**src/rtl/qam_demap_pkg.sv**
```systemverilog
// Shared types and constants for the QAM demapper frame buffer path.
// State encoding is fixed so it can be probed and compared across builds.
package qam_demap_pkg;

    typedef enum logic [1:0] {
        IDLE    = 2'b00,
        RECEIVE = 2'b01,
        READY   = 2'b10,
        READOUT = 2'b11
    } qam_buf_state_t;

    localparam int QAM_DROP_CNT_W = 16;

    // A frame is held for the host in READY and READOUT.
    function automatic logic frame_held(input qam_buf_state_t state);
        return (state == READY) || (state == READOUT);
    endfunction

endpackage

```
**src/rtl/qam_sync_fifo.sv**
```systemverilog
// Single-clock FIFO for demapped symbols: register-array storage, wrapping
// pointers, occupancy level and a registered read port (1-cycle latency).
module qam_sync_fifo #(
    parameter int SYM_W = 4,
    parameter int DEPTH = 16
) (
    input  logic                     dclk,
    input  logic                     reset_n,
    input  logic                     i_clear,
    input  logic                     i_push,
    input  logic [SYM_W-1:0]         i_wdata,
    input  logic                     i_pop,
    output logic [SYM_W-1:0]         o_rdata,
    output logic                     o_rvalid,
    output logic [$clog2(DEPTH):0]   o_level,
    output logic                     o_full,
    output logic                     o_empty
);

    localparam int PTR_W = $clog2(DEPTH);
    localparam int LVL_W = PTR_W + 1;
    localparam logic [LVL_W-1:0] FULL_LVL = LVL_W'(DEPTH);

    logic [SYM_W-1:0] r_mem [DEPTH];
    logic [PTR_W-1:0] r_wr_ptr;
    logic [PTR_W-1:0] r_rd_ptr;
    logic [LVL_W-1:0] r_level;
    logic [SYM_W-1:0] r_rdata;
    logic             r_rvalid;
    logic             w_push;
    logic             w_pop;

    assign o_full  = (r_level == FULL_LVL);
    assign o_empty = (r_level == '0);
    assign w_push  = i_push && !o_full && !i_clear;
    assign w_pop   = i_pop && !o_empty && !i_clear;

    // NOTE: storage has no reset; pointers and level define what is valid,
    // so a reset-free array maps onto plain registers or distributed RAM.
    always_ff @(posedge dclk) begin
        if (w_push) begin
            r_mem[r_wr_ptr] <= i_wdata;
        end
    end

    // NOTE: all clocked state uses non-blocking assignments so every flop
    // samples the pre-edge values regardless of statement order.
    always_ff @(posedge dclk or negedge reset_n) begin
        if (!reset_n) begin
            r_wr_ptr <= '0;
            r_rd_ptr <= '0;
            r_level  <= '0;
        end else if (i_clear) begin
            r_wr_ptr <= '0;
            r_rd_ptr <= '0;
            r_level  <= '0;
        end else begin
            if (w_push) r_wr_ptr <= r_wr_ptr + PTR_W'(1);
            if (w_pop)  r_rd_ptr <= r_rd_ptr + PTR_W'(1);
            unique case ({w_push, w_pop})
                2'b10:   r_level <= r_level + LVL_W'(1);
                2'b01:   r_level <= r_level - LVL_W'(1);
                default: r_level <= r_level;
            endcase
        end
    end

    // Read data holds its last value between pops; only the strobe pulses.
    always_ff @(posedge dclk or negedge reset_n) begin
        if (!reset_n) begin
            r_rdata  <= '0;
            r_rvalid <= 1'b0;
        end else begin
            r_rvalid <= w_pop;
            if (w_pop) begin
                r_rdata <= r_mem[r_rd_ptr];
            end
        end
    end

    assign o_rdata  = r_rdata;
    assign o_rvalid = r_rvalid;
    assign o_level  = r_level;

endmodule

```
**src/rtl/qam_frame_buffer_ctrl.sv**
```systemverilog
// Frame buffer controller: buffers one frame of demapped symbols and hands it
// to the host. Optional drop counter is built when QAM_DROP_CNT_EN is defined.
module qam_frame_buffer_ctrl
    import qam_demap_pkg::*;
#(
    parameter int SYM_W     = 4,
    parameter int DEPTH     = 16,
    parameter int FRAME_LEN = 16
) (
    input  logic                      dclk,
    input  logic                      reset_n,
    input  logic                      enable,
    input  logic                      clear,
    input  logic                      sym_valid,
    input  logic [SYM_W-1:0]          sym_data,
    input  logic                      read_enable,
    output logic                      rd_valid,
    output logic [SYM_W-1:0]          rd_data,
    output logic                      available,
    output logic                      complete,
    output logic [$clog2(DEPTH):0]    level
`ifdef QAM_DROP_CNT_EN
    ,
    output logic [QAM_DROP_CNT_W-1:0] drop_cnt
`endif
);

    localparam int LVL_W = $clog2(DEPTH) + 1;
    localparam int CNT_W = $clog2(FRAME_LEN + 1);
    localparam logic [LVL_W-1:0] FRAME_LVL = LVL_W'(FRAME_LEN);
    localparam logic [CNT_W-1:0] LAST_POP  = CNT_W'(FRAME_LEN - 1);

    qam_buf_state_t   r_state;
    qam_buf_state_t   w_state_next;
    logic [CNT_W-1:0] r_rd_cnt;
    logic             r_available;
    logic             r_complete;
    logic             w_available_next;
    logic             w_complete_next;
    logic             w_live;
    logic             w_push;
    logic             w_pop;
    logic             w_last_pop;
    logic             w_full;
    logic             w_empty;
    logic [LVL_W-1:0] w_level;
    logic [LVL_W-1:0] w_level_after;

    // Writes are accepted while collecting a frame and while draining one.
    assign w_live        = enable && !clear;
    assign w_push        = w_live && sym_valid && !w_full &&
                           ((r_state == RECEIVE) || (r_state == READOUT));
    assign w_pop         = w_live && read_enable && !w_empty && (r_state == READOUT);
    assign w_last_pop    = w_pop && (r_rd_cnt == LAST_POP);
    assign w_level_after = w_level + LVL_W'(w_push);

    qam_sync_fifo #(
        .SYM_W (SYM_W),
        .DEPTH (DEPTH)
    ) u_fifo (
        .dclk     (dclk),
        .reset_n  (reset_n),
        .i_clear  (clear),
        .i_push   (w_push),
        .i_wdata  (sym_data),
        .i_pop    (w_pop),
        .o_rdata  (rd_data),
        .o_rvalid (rd_valid),
        .o_level  (w_level),
        .o_full   (w_full),
        .o_empty  (w_empty)
    );

    always_ff @(posedge dclk or negedge reset_n) begin
        if (!reset_n) begin
            r_state <= IDLE;
        end else begin
            r_state <= w_state_next;
        end
    end

    // NOTE: every combinational output gets a default before any branch,
    // so no path leaves it unassigned and no latch is inferred.
    always_comb begin
        w_state_next = r_state;
        if (!w_live) begin
            w_state_next = IDLE;
        end else begin
            unique case (r_state)
                IDLE:    w_state_next = RECEIVE;
                RECEIVE: if (w_level_after >= FRAME_LVL) w_state_next = READY;
                READY:   if (read_enable)               w_state_next = READOUT;
                READOUT: if (w_last_pop)                w_state_next = RECEIVE;
            endcase
        end
    end

    always_comb begin
        w_available_next = frame_held(r_state);
        w_complete_next  = !frame_held(r_state);
    end

    // Flags are registered from the state, so they trail a transition by a cycle.
    always_ff @(posedge dclk or negedge reset_n) begin
        if (!reset_n) begin
            r_available <= 1'b0;
            r_complete  <= 1'b1;
        end else begin
            r_available <= w_available_next;
            r_complete  <= w_complete_next;
        end
    end

    always_ff @(posedge dclk or negedge reset_n) begin
        if (!reset_n) begin
            r_rd_cnt <= '0;
        end else if (clear || w_last_pop) begin
            r_rd_cnt <= '0;
        end else if (w_pop) begin
            r_rd_cnt <= r_rd_cnt + CNT_W'(1);
        end
    end

`ifdef QAM_DROP_CNT_EN
    logic [QAM_DROP_CNT_W-1:0] r_drop_cnt;
    logic                      w_drop;

    // Any offered symbol that does not reach the FIFO counts as dropped.
    assign w_drop = sym_valid && !w_push;

    always_ff @(posedge dclk or negedge reset_n) begin
        if (!reset_n) begin
            r_drop_cnt <= '0;
        end else if (clear) begin
            r_drop_cnt <= '0;
        end else if (w_drop && (r_drop_cnt != '1)) begin
            r_drop_cnt <= r_drop_cnt + QAM_DROP_CNT_W'(1);
        end
    end

    assign drop_cnt = r_drop_cnt;
`endif

    assign available = r_available;
    assign complete  = r_complete;
    assign level     = w_level;

endmodule
```
**config.mk**
```make
export PLATFORM = ihp-sg13g2
export DESIGN_NAME = qam_frame_buffer_ctrl
export DESIGN_NICKNAME = d
export VERILOG_FILES = /design/src/rtl/qam_demap_pkg.sv /design/src/rtl/qam_sync_fifo.sv /design/src/rtl/qam_frame_buffer_ctrl.sv
export SDC_FILE = /design/constraint.sdc
export NUM_CORES = 1
export LEC_CHECK = 0
export BUFFER_PORTS_ARGS = -buffer_cell sg13g2_buf_2
export CORE_MARGIN = 17
export CORE_UTILIZATION = 30
export DETAILED_ROUTE_END_ITERATION = 6
export PLACE_DENSITY = 0.46
export SYNTH_ARGS = -nofsm -noshare
export SYNTH_HDL_FRONTEND = slang
export SYNTH_SLANG_ARGS = --single-unit
```
**constraint.sdc**
```tcl
create_clock -name dclk -period 1.7 [get_ports dclk]
set_clock_uncertainty 0.2 [all_clocks]
set_input_delay 0.085 -clock dclk [delete_from_list [all_inputs] [get_ports dclk]]
set_output_delay 0.085 -clock dclk [all_outputs]
set_load 0.03 [all_outputs]
```
==> out/metrics.yaml, run 1 <==
drt:
  wl_metal2_um: 6840
  remaining_drc_errors: 0
  routed_wl_um: 13500
  metal3_length_um: 6460
  drtAntennaViolNets: 0
  metal4_length_um: 168
  avgViaCountPerCell: 5.97
  first_pass_iters: 4
  via_count: 2728
  drt_iter0_drc: 136
  wire_per_inst_um: 29.5
clock_network:
  clk_pin_slew_ns: 0.03
  root_buffer: "buf_8"
  cts_tree: "built"
  clkSinkCount: 91
  clock_latency_ns: 0.30
  htreeDepth: 4
  postCtsSetupBuffers: 0
  clock_path_buffers: 2
  numCtsBuffers: 17
critical_path:
  r2r_setup_slack_ns: 0.09
  timing.rr.end: "r_state[0]$_DFFE_PN0P_"
  crit_arrival_ns: 1.67
  cp-start-kind: "primary input"
  cp_slowest_cell: "dlygate4sd3_1"
  crit_chain: "dlygate4sd3_1 > buf_2 > inv_1 > nand2_1 > dlygate4sd3_1 > a21oi_1 > and2_1 > dlygate4sd3_1"
  slowest_delay_ns: 0.39
  critical_path.most_common_cell: "dlygate4sd3_1"
  path_buf_inv: 5
  cp-startpoint: "clear"
  crit_required_ns: 1.68
  reg2regPathDepth: 6
  r2r-start: "u_fifo.o_level[1]$_DFFE_PN0P_"
  path_max_fanout: 7
  cp_top_family: "buffers and inverters"
  critical_path_class: "in2reg"
  cp-end-kind: "flip-flop"
die:
  die_h_um: 195
  rows: 42
  io_pins: 22
  coreArea_mm2: 0.0255
  initial_core_util_pct: 30.6
  n_tap_cell: 0
  die_width_um: 195
  dieArea_mm2: 0.0382
global_routing:
  grt_pass1_vias: 3064
  grt_max_degree: 17
  antenna_found_initial: 0
  grt_pass1_wl_um: 21200
  track_usage_pct: 5.01
  grt.busiest_layer: "Metal2"
  grtUsagemetal3_pct: 8.65
  gr-total-overflow: 0
  grt_use_metal2_pct: 11.7
  grt_util_metal4_pct: 0
logic_synthesis:
  synth_top_flop_cell: "dfrbpq_1"
  synthesis.area_mm2: 0.00782
  yosys.cell_types.count: 32
  yosysSeqAreaShare_pct: 57.0
  syn-instance-count: 325
  yosys_register_bits: 91
  ys_warn_count: 1
  yosysTopAreaCell: "dfrbpq_1"
  avgSynthCellArea_um2: 24.1
  synth.top_cells.by_area: "dfrbpq_1 57%, mux2_1 16%, mux4_1 8.8%"
  synth_top_area_share_pct: 57.0
placement:
  port_buffers: 21
  gp_congestion: 0.482
  hpwl_um: 10100
  place_area_mm2: 0.00856
sta:
  fin_crit_ns: 1.69
  max_freq_mhz: 593
  slew_headroom_pct: 87.4
  drv_fanout: 1
  maxSlewViolCount: 0
  grt_setup_unrepaired: "yes"
  setup_violations: 0
  tightest_slew_ns: 0.316
  finalCritPeriodShare_pct: 99.2
  finalHoldViolations: 0
  whs_ns: 0.0528
hold_path:
  min_from: "r_state[1]$_DFFE_PN0P_"
  min_to: "complete$_DFF_PN1_"
  hold_path_class: "reg2reg"
  min_path_cells: 0
run_status:
  status: "complete, but fails checks"
  violations: "fanout limit"
layout:
  num_antenna_cells: 0
  fin_nets: 464
  final_cell_mix: "91 x dfrbpq_1, 70 x mux2_1, 64 x tiehi"
  drive_gt1_share_pct: 11.2
  final_common_cell: "dfrbpq_1"
  design_area_mm2: 0.00953
  area_growth_pct: 21.8
power_and_ir_drop:
  finalPower_w: 0.00517
  ir_drop_uv: 4530
  p_leak_nw: 1060
  power_density_mw_per_mm2: 543
job:
  max-cap-violations: 0
[metal layers]
metal   vias up  part of all wire [%]
Metal3       33                    48
Metal1     1457                     -
Metal5        -                     0
Metal2     1238                    51
Metal4        0                   1.2
[power by group]
group / switching, W / total (W) / internal [W]
logic: 0.0000754 / 0.000150 / 0.0000742
clock network: 0.000660 / 0.00208 / 0.00142
registers: 0.00000948 / 0.00294 / 0.00293
total: 0.000745 / 0.00517 / 0.00442
[synthesized netlist by cell type (all sizes together), types with 4 or more instances]
master / instances
a21oi: 7
and2: 4
buf: 18
dfrbpq: 91
inv: 8
mux2: 70
mux4: 18
nand2: 18
nand3: 10
nand4: 4
nor2: 25
nor2b: 6
nor3: 6
nor4: 7
xnor2: 9
[sequential cells by signal, indices dropped and copies added (netlist names)]
signal / count
available: 1
complete: 1
r_rd_cnt: 5
r_state: 2
u_fifo.o_level: 5
u_fifo.o_rdata: 4
u_fifo.o_rvalid: 1
u_fifo.r_mem: 64
u_fifo.r_rd_ptr: 4
u_fifo.r_wr_ptr: 4
[worst reg2reg max path, stage by stage (launching register included)]
cell and delay [ns]:
dfrbpq_1 0.24, and2_1 0.13, nand4_1 0.16, xnor2_1 0.12, nand3b_1 0.14, and2_1 0.11, dlygate4sd3_1 0.39
[cells by family after synthesis]
group / Yosys count / share of synthesized area [%]
buffers and inverters: 26 / 2.78
XOR/XNOR: 12 / 2.23
AO/OA/AOI/OAI: 17 / 2.32
other: 1 / 0.0928
AND/OR/NAND/NOR: 90 / 10.6
multiplexers: 88 / 25.0
flip-flops: 91 / 57.0
[what timing repair did]
| item | 4_1_cts | 5_1_grt |
|---|---|---|
| gates resized for setup | 0 | 5 |
| setup endpoints to repair | 0 | 39 |
| endpoints found under the hold margin | 75 | 0 |
| hold buffers | 11 | 0 |
[cell type report]
type	instances	area, um^2
Timing Repair Buffer	65	635
Multi-Input combinational cell	207	3150
Fill cell	1558	16000
Clock buffer	17	749
Clock inverter	5	27.2
Sequential cell	91	4460
Inverter	8	43.5
Tie cell	64	464
[worst max-delay path by stage]
stage,depth (start not counted),slack (ns),endpoint
floorplan,7,0.08,u_fifo.r_mem[15][0]$_DFFE_PP_
global route,6,-0.02,u_fifo.o_rdata[1]$_DFFE_PN0P_
global placement,6,0.08,u_fifo.r_mem[3][2]$_DFFE_PP_
finish,8,0.01,r_state[0]$_DFFE_PN0P_
detailed placement,6,0.08,u_fifo.r_mem[3][2]$_DFFE_PP_
CTS,8,0.01,u_fifo.r_mem[3][0]$_DFFE_PP_
[stage by stage]
stage,TNS [ns],util [%],worst slack [ns],cells
after global routing,-0.0945,37.3,-0.0201,457
after CTS,0,37.3,0.0128,457
after global placement,0,33.5,0.0785,424
final,0,37.3,0.0134,457
after floorplan,0,-,0.0773,388
after detailed placement,0,33.5,0.0782,424
No activity file was read; power rests on OpenSTA's default activity.
==> run 2, diff against run 1 <==
--- a/config.mk
+++ b/config.mk
@@ -6,6 +6,7 @@
 export NUM_CORES = 1
 export LEC_CHECK = 0
 export BUFFER_PORTS_ARGS = -buffer_cell sg13g2_buf_2
+export CORE_ASPECT_RATIO = 0.5
 export CORE_MARGIN = 17
 export CORE_UTILIZATION = 30
 export DETAILED_ROUTE_END_ITERATION = 6
==> run 2 against run 1 <==
The run still ends with fanout limit unresolved. Largest power group unchanged. Critical path type unchanged. Critical path depth is the same. Global-route usage is essentially flat. Maximum frequency grew 5.9%.
==> out/metrics.yaml, run 2 (synthesis gave the netlist of run 1 again) <==
clock_network:
  clock_latency_ns: 0.29  # about the same
  root_buffer: "buf_8"
  clkSinkCount: 91  # unchanged
  clock_path_buffers: 2  # unchanged
  htreeDepth: 4  # unchanged
  clk_pin_slew_ns: 0.03  # about the same
  cts_tree: "built"
  numCtsBuffers: 17  # unchanged
sta:
  grt_setup_unrepaired: "no"
  finalCritPeriodShare_pct: 93.7  # -5.5 points
  tightest_slew_ns: 0.337  # +0.0213 ns
  setup_violations: 0  # unchanged
  maxSlewViolCount: 0  # unchanged
  fin_crit_ns: 1.59  # -0.0940 ns
  max_freq_mhz: 628  # +5.9%
  layout_setup_ws_ns: 0.107  # +0.0940 ns
  slew_headroom_pct: 86.5  # -0.85 points
  drv_fanout: 1  # unchanged
  fin_tns_setup_ns: 0  # unchanged
  finalHoldViolations: 0  # unchanged
layout:
  largest_reg_flops: 64  # unchanged
  multiInputGateArea_mm2: 0.00314  # -0.23%
  instances_no_fill: 467  # +2.2%
  area_growth_pct: 23.1
  regArea_mm2: 0.00446  # unchanged
  regMostFlops: "u_fifo.r_mem"
  num_antenna_cells: 0  # unchanged
  design_area_mm2: 0.00963  # +1.0%
  final_common_cell: "dfrbpq_1"
  nFillCells: 1502  # -3.6%
  final_cell_mix: "91 x dfrbpq_1, 70 x mux2_1, 64 x tiehi"
  drive_gt1_share_pct: 11.1  # -0.025 points
  fin_nets: 474  # +2.2%
global_routing:
  track_usage_pct: 5.04  # +0.027 points
  gr-total-overflow: 0  # unchanged
  grt_max_degree: 17  # unchanged
  grt_pass1_vias: 3155  # +3.0%
  grt_pass1_wl_um: 21800  # +2.6%
  antenna_found_initial: 0  # unchanged
job:
  max-cap-violations: 0  # unchanged
die:
  coreArea_mm2: 0.0250  # -2.1%
  die_width_um: 262  # +34%
  dieArea_mm2: 0.0389  # +1.7%
  n_tap_cell: 0  # unchanged
  initial_core_util_pct: 31.3  # +0.66 points
  die_h_um: 148  # -24%
  io_pins: 22  # unchanged
  rows: 29  # -31%
critical_path:
  cp-start-kind: "primary input"
  crit_arrival_ns: 1.57  # -0.10 ns
  crit_required_ns: 1.67  # about the same
  cp_top_family: "simple AND/OR/NAND/NOR gates"
  reg2regPathDepth: 4  # -2
  crit_chain: "dlygate4sd3_1 > buf_2 > nand3b_1 > or2_1 > nor4_2 > buf_1 > nand2_1 > mux2_1"
  path_max_fanout: 5  # -2
  slowest_delay_ns: 0.35  # -0.04 ns
  path_buf_inv: 3  # -2
  cp_num_cells: 8  # unchanged
  critical_path_class: "in2reg"
  cp-end-kind: "flip-flop"
  cp_slowest_cell: "dlygate4sd3_1"
power_and_ir_drop:
  power_density_mw_per_mm2: 537  # -1.1%
  ir_drop_uv: 4050  # -11%
  p_leak_nw: 1020  # -3.3%
drt:
  drtAntennaViolNets: 0  # unchanged
  remaining_drc_errors: 0  # unchanged
  via_count: 2769  # +1.5%
  routed_wl_um: 13900  # +3.1%
  wire_per_inst_um: 29.7  # +0.89%
  avgViaCountPerCell: 5.93  # -0.67%
  first_pass_iters: 4  # unchanged
  drt_iter0_drc: 83  # -39%
placement:
  place_area_mm2: 0.00864  # +0.95%
  hpwl_um: 10500  # +3.7%
  pre_cts_ws_ns: -0.0166  # -0.0948 ns
  dp_cells: 431  # +1.7%
  port_buffers: 21  # unchanged
  gp_congestion: 0.441  # -8.5%
hold_path:
  min_path_cells: 6  # +6
  hold_path_class: "in2reg"
run_status:
  status: "complete, but fails checks"
  violations: "fanout limit"
[run 2: final timing paths]
path / startpoint / endpoint / slack, ns
max in group asynchronous: reset_n / u_fifo.o_rdata[1]$_DFFE_PN0P_ / 0.70
worst min-delay path: clear / u_fifo.o_level[4]$_DFFE_PN0P_ / 0.03
worst min register to register: r_state[1]$_DFFE_PN0P_ / available$_DFF_PN0_ / 0.05
worst max register to register: u_fifo.r_rd_ptr[2]$_DFFE_PN0P_ / u_fifo.o_rdata[0]$_DFFE_PN0P_ / 0.15
worst max-delay path: enable / u_fifo.r_mem[3][2]$_DFFE_PP_ / 0.11
min in group asynchronous: reset_n / r_rd_cnt[4]$_DFFE_PN0P_ / 0.16
[run 2: routing by layer]
metal,track usage [%],routed length [um]
Metal3,9.14,6920
Metal4,0,118
Metal2,11.2,6860
Metal5,0,0
[run 2: tightest hold or removal path: stages]
cell and delay, ns:
buf_2 0.07, nand3b_1 0.09, nor4_1 0.06, nand2_1 0.07, or2_1 0.08, a21oi_1 0.05
[run 2: power breakdown]
group | switching, W | internal (W) | total, W
clock | 0.000655 | 0.00142 | 0.00207
combinational | 0.0000787 | 0.0000723 | 0.000151
sequential | 0.00000917 | 0.00293 | 0.00294
total | 0.000743 | 0.00442 | 0.00517
[run 2: timing repair]
action / 4_1_cts / 5_1_grt
resized for setup: 0 / 1
hold buffers: 9 / 0
setup buffers: 1 / 4
setup endpoints to repair: 1 / 14
pin swaps: 1 / 3
endpoints found under the hold margin: 68 / 0
[run 2: final cells by class]
type,count,area share (%)
Sequential cell,91,46.3
Tie cell,64,4.82
Multi-Input combinational cell,207,32.7
Clock buffer,17,7.78
Timing Repair Buffer,75,7.69
Inverter,8,0.452
Clock inverter,5,0.283
[run 2: per-stage QoR]
| stage | power (W) | utilization (%) | hold slack (ns) |
|---|---|---|---|
| 2_1_floorplan | 0.00305 | - | -0.0180 |
| 5_1_grt | 0.00531 | 38.5 | 0.0694 |
| 6_report | 0.00517 | 38.5 | 0.0315 |
| 3_3_place_gp | 0.00311 | 34.6 | 0.0482 |
| 3_5_place_dp | 0.00311 | 34.6 | 0.0447 |
| 4_1_cts | 0.00521 | 38.3 | 0.00756 |
==> run 3, diff against run 2 <==
--- a/config.mk
+++ b/config.mk
@@ -13,4 +13,5 @@
 export PLACE_DENSITY = 0.46
 export SYNTH_ARGS = -nofsm -noshare
 export SYNTH_HDL_FRONTEND = slang
+export SYNTH_HIERARCHICAL = 1
 export SYNTH_SLANG_ARGS = --single-unit
==> constraint.sdc (replaced) <==
create_clock -name dclk -period 1.7 [get_ports dclk]
set_clock_uncertainty 0.2 [all_clocks]
set_input_delay 0.085 -clock dclk [delete_from_list [all_inputs] [get_ports dclk]]
set_output_delay 0.085 -clock dclk [all_outputs]
set_load 0.01 [all_outputs]
==> run 3 against run 2 <==
The run ends with fanout limit, setup timing unresolved. Maximum frequency shrank 8.8%. Clock power is 5% higher. Synthesized cell count increased by 3.7%. First-iteration DRC count up 51%. Sequential cell count unchanged. Clock-buffer cell count increased by 10. Non-clock buffer count grew 30. Critical path type is now reg2reg. Largest power group unchanged.
==> out/metrics.yaml, run 3 <==
run_status:
  status: "complete, but fails checks"
  violations: "fanout limit, setup timing"
logic_synthesis:
  ys_warn_count: 4  # +3
  yosys_register_bits: 91  # unchanged
  synth_top_area_share_pct: 56.1  # -0.87 points
  synth_compound_area_share_pct: 2.19  # -0.13 points
  synthXorXnorAreaFrac_pct: 2.37  # +0.15 points
  avgSynthCellArea_um2: 23.6  # -2.1%
  yosysMostFrequentCell: "dfrbpq_1"
  synth_top_flop_cell: "dfrbpq_1"
  yosysSeqAreaShare_pct: 56.1  # -0.87 points
  synth.top_cells.by_area: "dfrbpq_1 56%, mux2_1 16%, mux4_1 9.1%"
  synthesis.area_mm2: 0.00795  # +1.6%
  synth_comb_area_leader: "multiplexers"
  yosysTopAreaCell: "dfrbpq_1"
  synthTopCellsByCount: "91 x dfrbpq_1, 70 x mux2_1, 27 x nor2_1, 19 x mux4_1, 17 x inv_1"
  synth_mux_area_share_pct: 25.1  # +0.097 points
  yosys.cell_types.count: 35  # +9.4%
  syn-instance-count: 337  # +3.7%
  synth-simple-area-share_pct: 11.0  # +0.36 points
critical_path:
  path_buf_inv: 1  # -2
  crit_arrival_ns: 1.73  # +0.16 ns
  r2r_setup_slack_ns: -0.05  # -0.20 ns
  slowest_delay_ns: 0.19  # -0.16 ns
  r2r-start: "u_fifo/o_level[1]$_DFFE_PN0P_"
  critical_path_class: "reg2reg"
  cp_top_family: "simple AND/OR/NAND/NOR gates"
  critical_path.most_common_cell: "nand2b_1"
  reg2regPathDepth: 10  # +6
  cp_slowest_cell: "dfrbpq_2"
  path_max_fanout: 7  # +2
  crit_chain: "or4_1 > buf_4 > nor2_1 > nand2b_1 > nor3_2 > nand2b_1 > o21ai_1 > nand3_1 > a21oi_2 > mux2_1"
  crit_required_ns: 1.68  # about the same
  timing.rr.end: "u_fifo/o_level[3]$_DFFE_PN0P_"
  cp-end-kind: "flip-flop"
  cp-start-kind: "flip-flop"
layout:
  design_area_mm2: 0.0102  # +6.2%
  final_cell_mix: "89 x dfrbpq_1, 70 x mux2_1, 64 x tiehi"
  num_antenna_cells: 0  # unchanged
  fin_nets: 519  # +9.5%
  area_growth_pct: 28.7
  nFillCells: 1507  # +0.33%
  largest_reg_flops: 64  # unchanged
  final_common_cell: "dfrbpq_1"
  regMostFlops: "u_fifo/r_mem"
  drive_gt1_share_pct: 16.7  # +5.5 points
hold_path:
  min_path_cells: 5  # -1
  min_from: "enable"
  hold_path_class: "in2reg"
  min_to: "r_rd_cnt[4]$_DFFE_PN0P_"
drt:
  drt_iter0_drc: 125  # +51%
  avgViaCountPerCell: 5.68  # -4.2%
  routed_wl_um: 14400  # +3.6%
  drtAntennaViolNets: 0  # unchanged
  via_count: 2964  # +7.0%
  remaining_drc_errors: 0  # unchanged
  first_pass_iters: 4  # unchanged
  wire_per_inst_um: 27.6  # -7.3%
sta:
  grt_setup_unrepaired: "yes"
  finalHoldViolations: 0  # unchanged
  setup_violations: 19  # +19
  finalCritPeriodShare_pct: 103  # +9.0 points
  whs_ns: 0.0258  # -0.00573 ns
  fin_crit_ns: 1.75  # +0.153 ns
  fin_tns_setup_ns: -0.347  # -0.347 ns
  tightest_slew_ns: 0.267  # -0.0706 ns
  slew_headroom_pct: 89.4  # +2.8 points
  layout_setup_ws_ns: -0.0460  # -0.153 ns
  maxSlewViolCount: 0  # unchanged
  max_freq_mhz: 573  # -8.8%
  drv_fanout: 1  # unchanged
die:
  die_h_um: 149  # +0.60%
  dieArea_mm2: 0.0394  # +1.3%
  n_tap_cell: 0  # unchanged
  io_pins: 22  # unchanged
  die_width_um: 264  # +0.67%
  coreArea_mm2: 0.0252  # +0.63%
  rows: 29  # unchanged
  initial_core_util_pct: 31.6  # +0.29 points
global_routing:
  grt_max_degree: 17  # unchanged
  antenna_found_initial: 0  # unchanged
  grt_pass1_vias: 3194  # +1.2%
  track_usage_pct: 5.05  # +0.014 points
  grt_pass1_wl_um: 22100  # +1.6%
  gr-total-overflow: 0  # unchanged
power_and_ir_drop:
  power_density_mw_per_mm2: 513  # -4.3%
  finalPower_w: 0.00525  # +1.6%
  ir_drop_uv: 7500  # +85%
  p_leak_nw: 995  # -2.6%
clock_network:
  clock_latency_ns: 0.30  # about the same
  clock_path_buffers: 2  # unchanged
  numCtsBuffers: 17  # unchanged
  clkSinkCount: 91  # unchanged
  cts_tree: "built"
  root_buffer: "buf_8"
  htreeDepth: 4  # unchanged
  clk_pin_slew_ns: 0.03  # about the same
placement:
  hpwl_um: 10500  # -0.15%
  place_area_mm2: 0.00893  # +3.3%
  port_buffers: 21  # unchanged
  gp_congestion: 0.440  # -0.11%
job:
  max-cap-violations: 0  # unchanged
-- run 3: changes by cell type in the layout (fill, tap and decap cells not counted), moves of 5 or more --
| cell | previous run | this run |
|---|---|---|
| buf_1 | 38 | 62 |
| nand2_1 | 16 | 9 |
| o21ai_1 | 2 | 8 |
| inv_1 | 13 | 21 |
| buf_2 | 22 | 31 |
| buf_8 | 1 | 7 |
| nor2_2 | 0 | 7 |
| nor3_2 | 0 | 5 |
-- run 3: worst min-delay path, delay by kind of cell --
family	cells	cell delay, ns
AND/OR/NAND/NOR	4	0.31
buffers and inverters	1	0.06
-- run 3: cell families (layout without fill, tap and decap cells) --
| logic type | count (synthesis) | in the layout |
|---|---|---|
| and+or+nand+nor | 94 | 94 |
| xor gates and xnor gates | 13 | 13 |
| buffers and inverters | 32 | 154 |
| DFF | 91 | 91 |
| muxes | 89 | 89 |
| AOI/OAI and AO/OA | 17 | 17 |
| other | 1 | 64 |
-- run 3: through the flow --
stage	cells	utilization, %	setup WS, ns
5_1_grt	522	40.7	-0.159
4_1_cts	510	39.8	-0.00876
3_5_place_dp	461	35.5	-0.0477
3_3_place_gp	461	35.5	-0.0310
2_1_floorplan	400	-	-0.137
6_report	522	40.7	-0.0460
-- run 3: power by group --
group / total [W] / internal (W) / switching (W)
registers: 0.00293 / 0.00293 / 0.00000815
logic: 0.000141 / 0.0000675 / 0.0000732
clock network: 0.00217 / 0.00148 / 0.000690
-- run 3: what timing repair did --
item | in CTS | in global routing
hold endpoints to repair | 56 | 0
pin swaps | 5 | 14
gates resized for setup | 3 | 20
hold buffers | 12 | 0
setup endpoints to repair | 22 | 77
setup buffers | 5 | 13
-- run 3: layer usage --
layer | wire, um | global-route usage [%]
Metal2 | 7300 | 11.3
Metal3 | 7040 | 9.14
Metal4 | 57 | 0
Metal5 | 0 | 0
-- run 3: layout make-up --
class                      instances  area (um^2)  share of cell area, %
sequential                        91         4460                   43.6
multi-input combinational        213         3300                   32.3
timing repair buffer             105         1050                   10.3
clock buffer                      27          822                   8.04
tie                               64          464                   4.54
inverter                          17         94.3                  0.923
clock inverter                     5         27.2                  0.266
-- run 3: how the worst max path moves through the flow --
stage	start	endpoint	slack (ns)	depth (start not counted)
2_1_floorplan	u_fifo/o_level[0]$_DFFE_PN0P_	u_fifo/r_mem[3][0]$_DFFE_PP_	-0.14	12
3_3_place_gp	u_fifo/o_level[1]$_DFFE_PN0P_	u_fifo/o_level[3]$_DFFE_PN0P_	-0.03	10
3_5_place_dp	u_fifo/o_level[1]$_DFFE_PN0P_	u_fifo/o_level[3]$_DFFE_PN0P_	-0.05	10
4_1_cts	u_fifo/o_level[0]$_DFFE_PN0P_	u_fifo/r_mem[12][2]$_DFFE_PP_	-0.009	10
5_1_grt	u_fifo/o_level[1]$_DFFE_PN0P_	u_fifo/o_level[3]$_DFFE_PN0P_	-0.16	10
6_report	u_fifo/o_level[1]$_DFFE_PN0P_	u_fifo/o_level[3]$_DFFE_PN0P_	-0.05	10
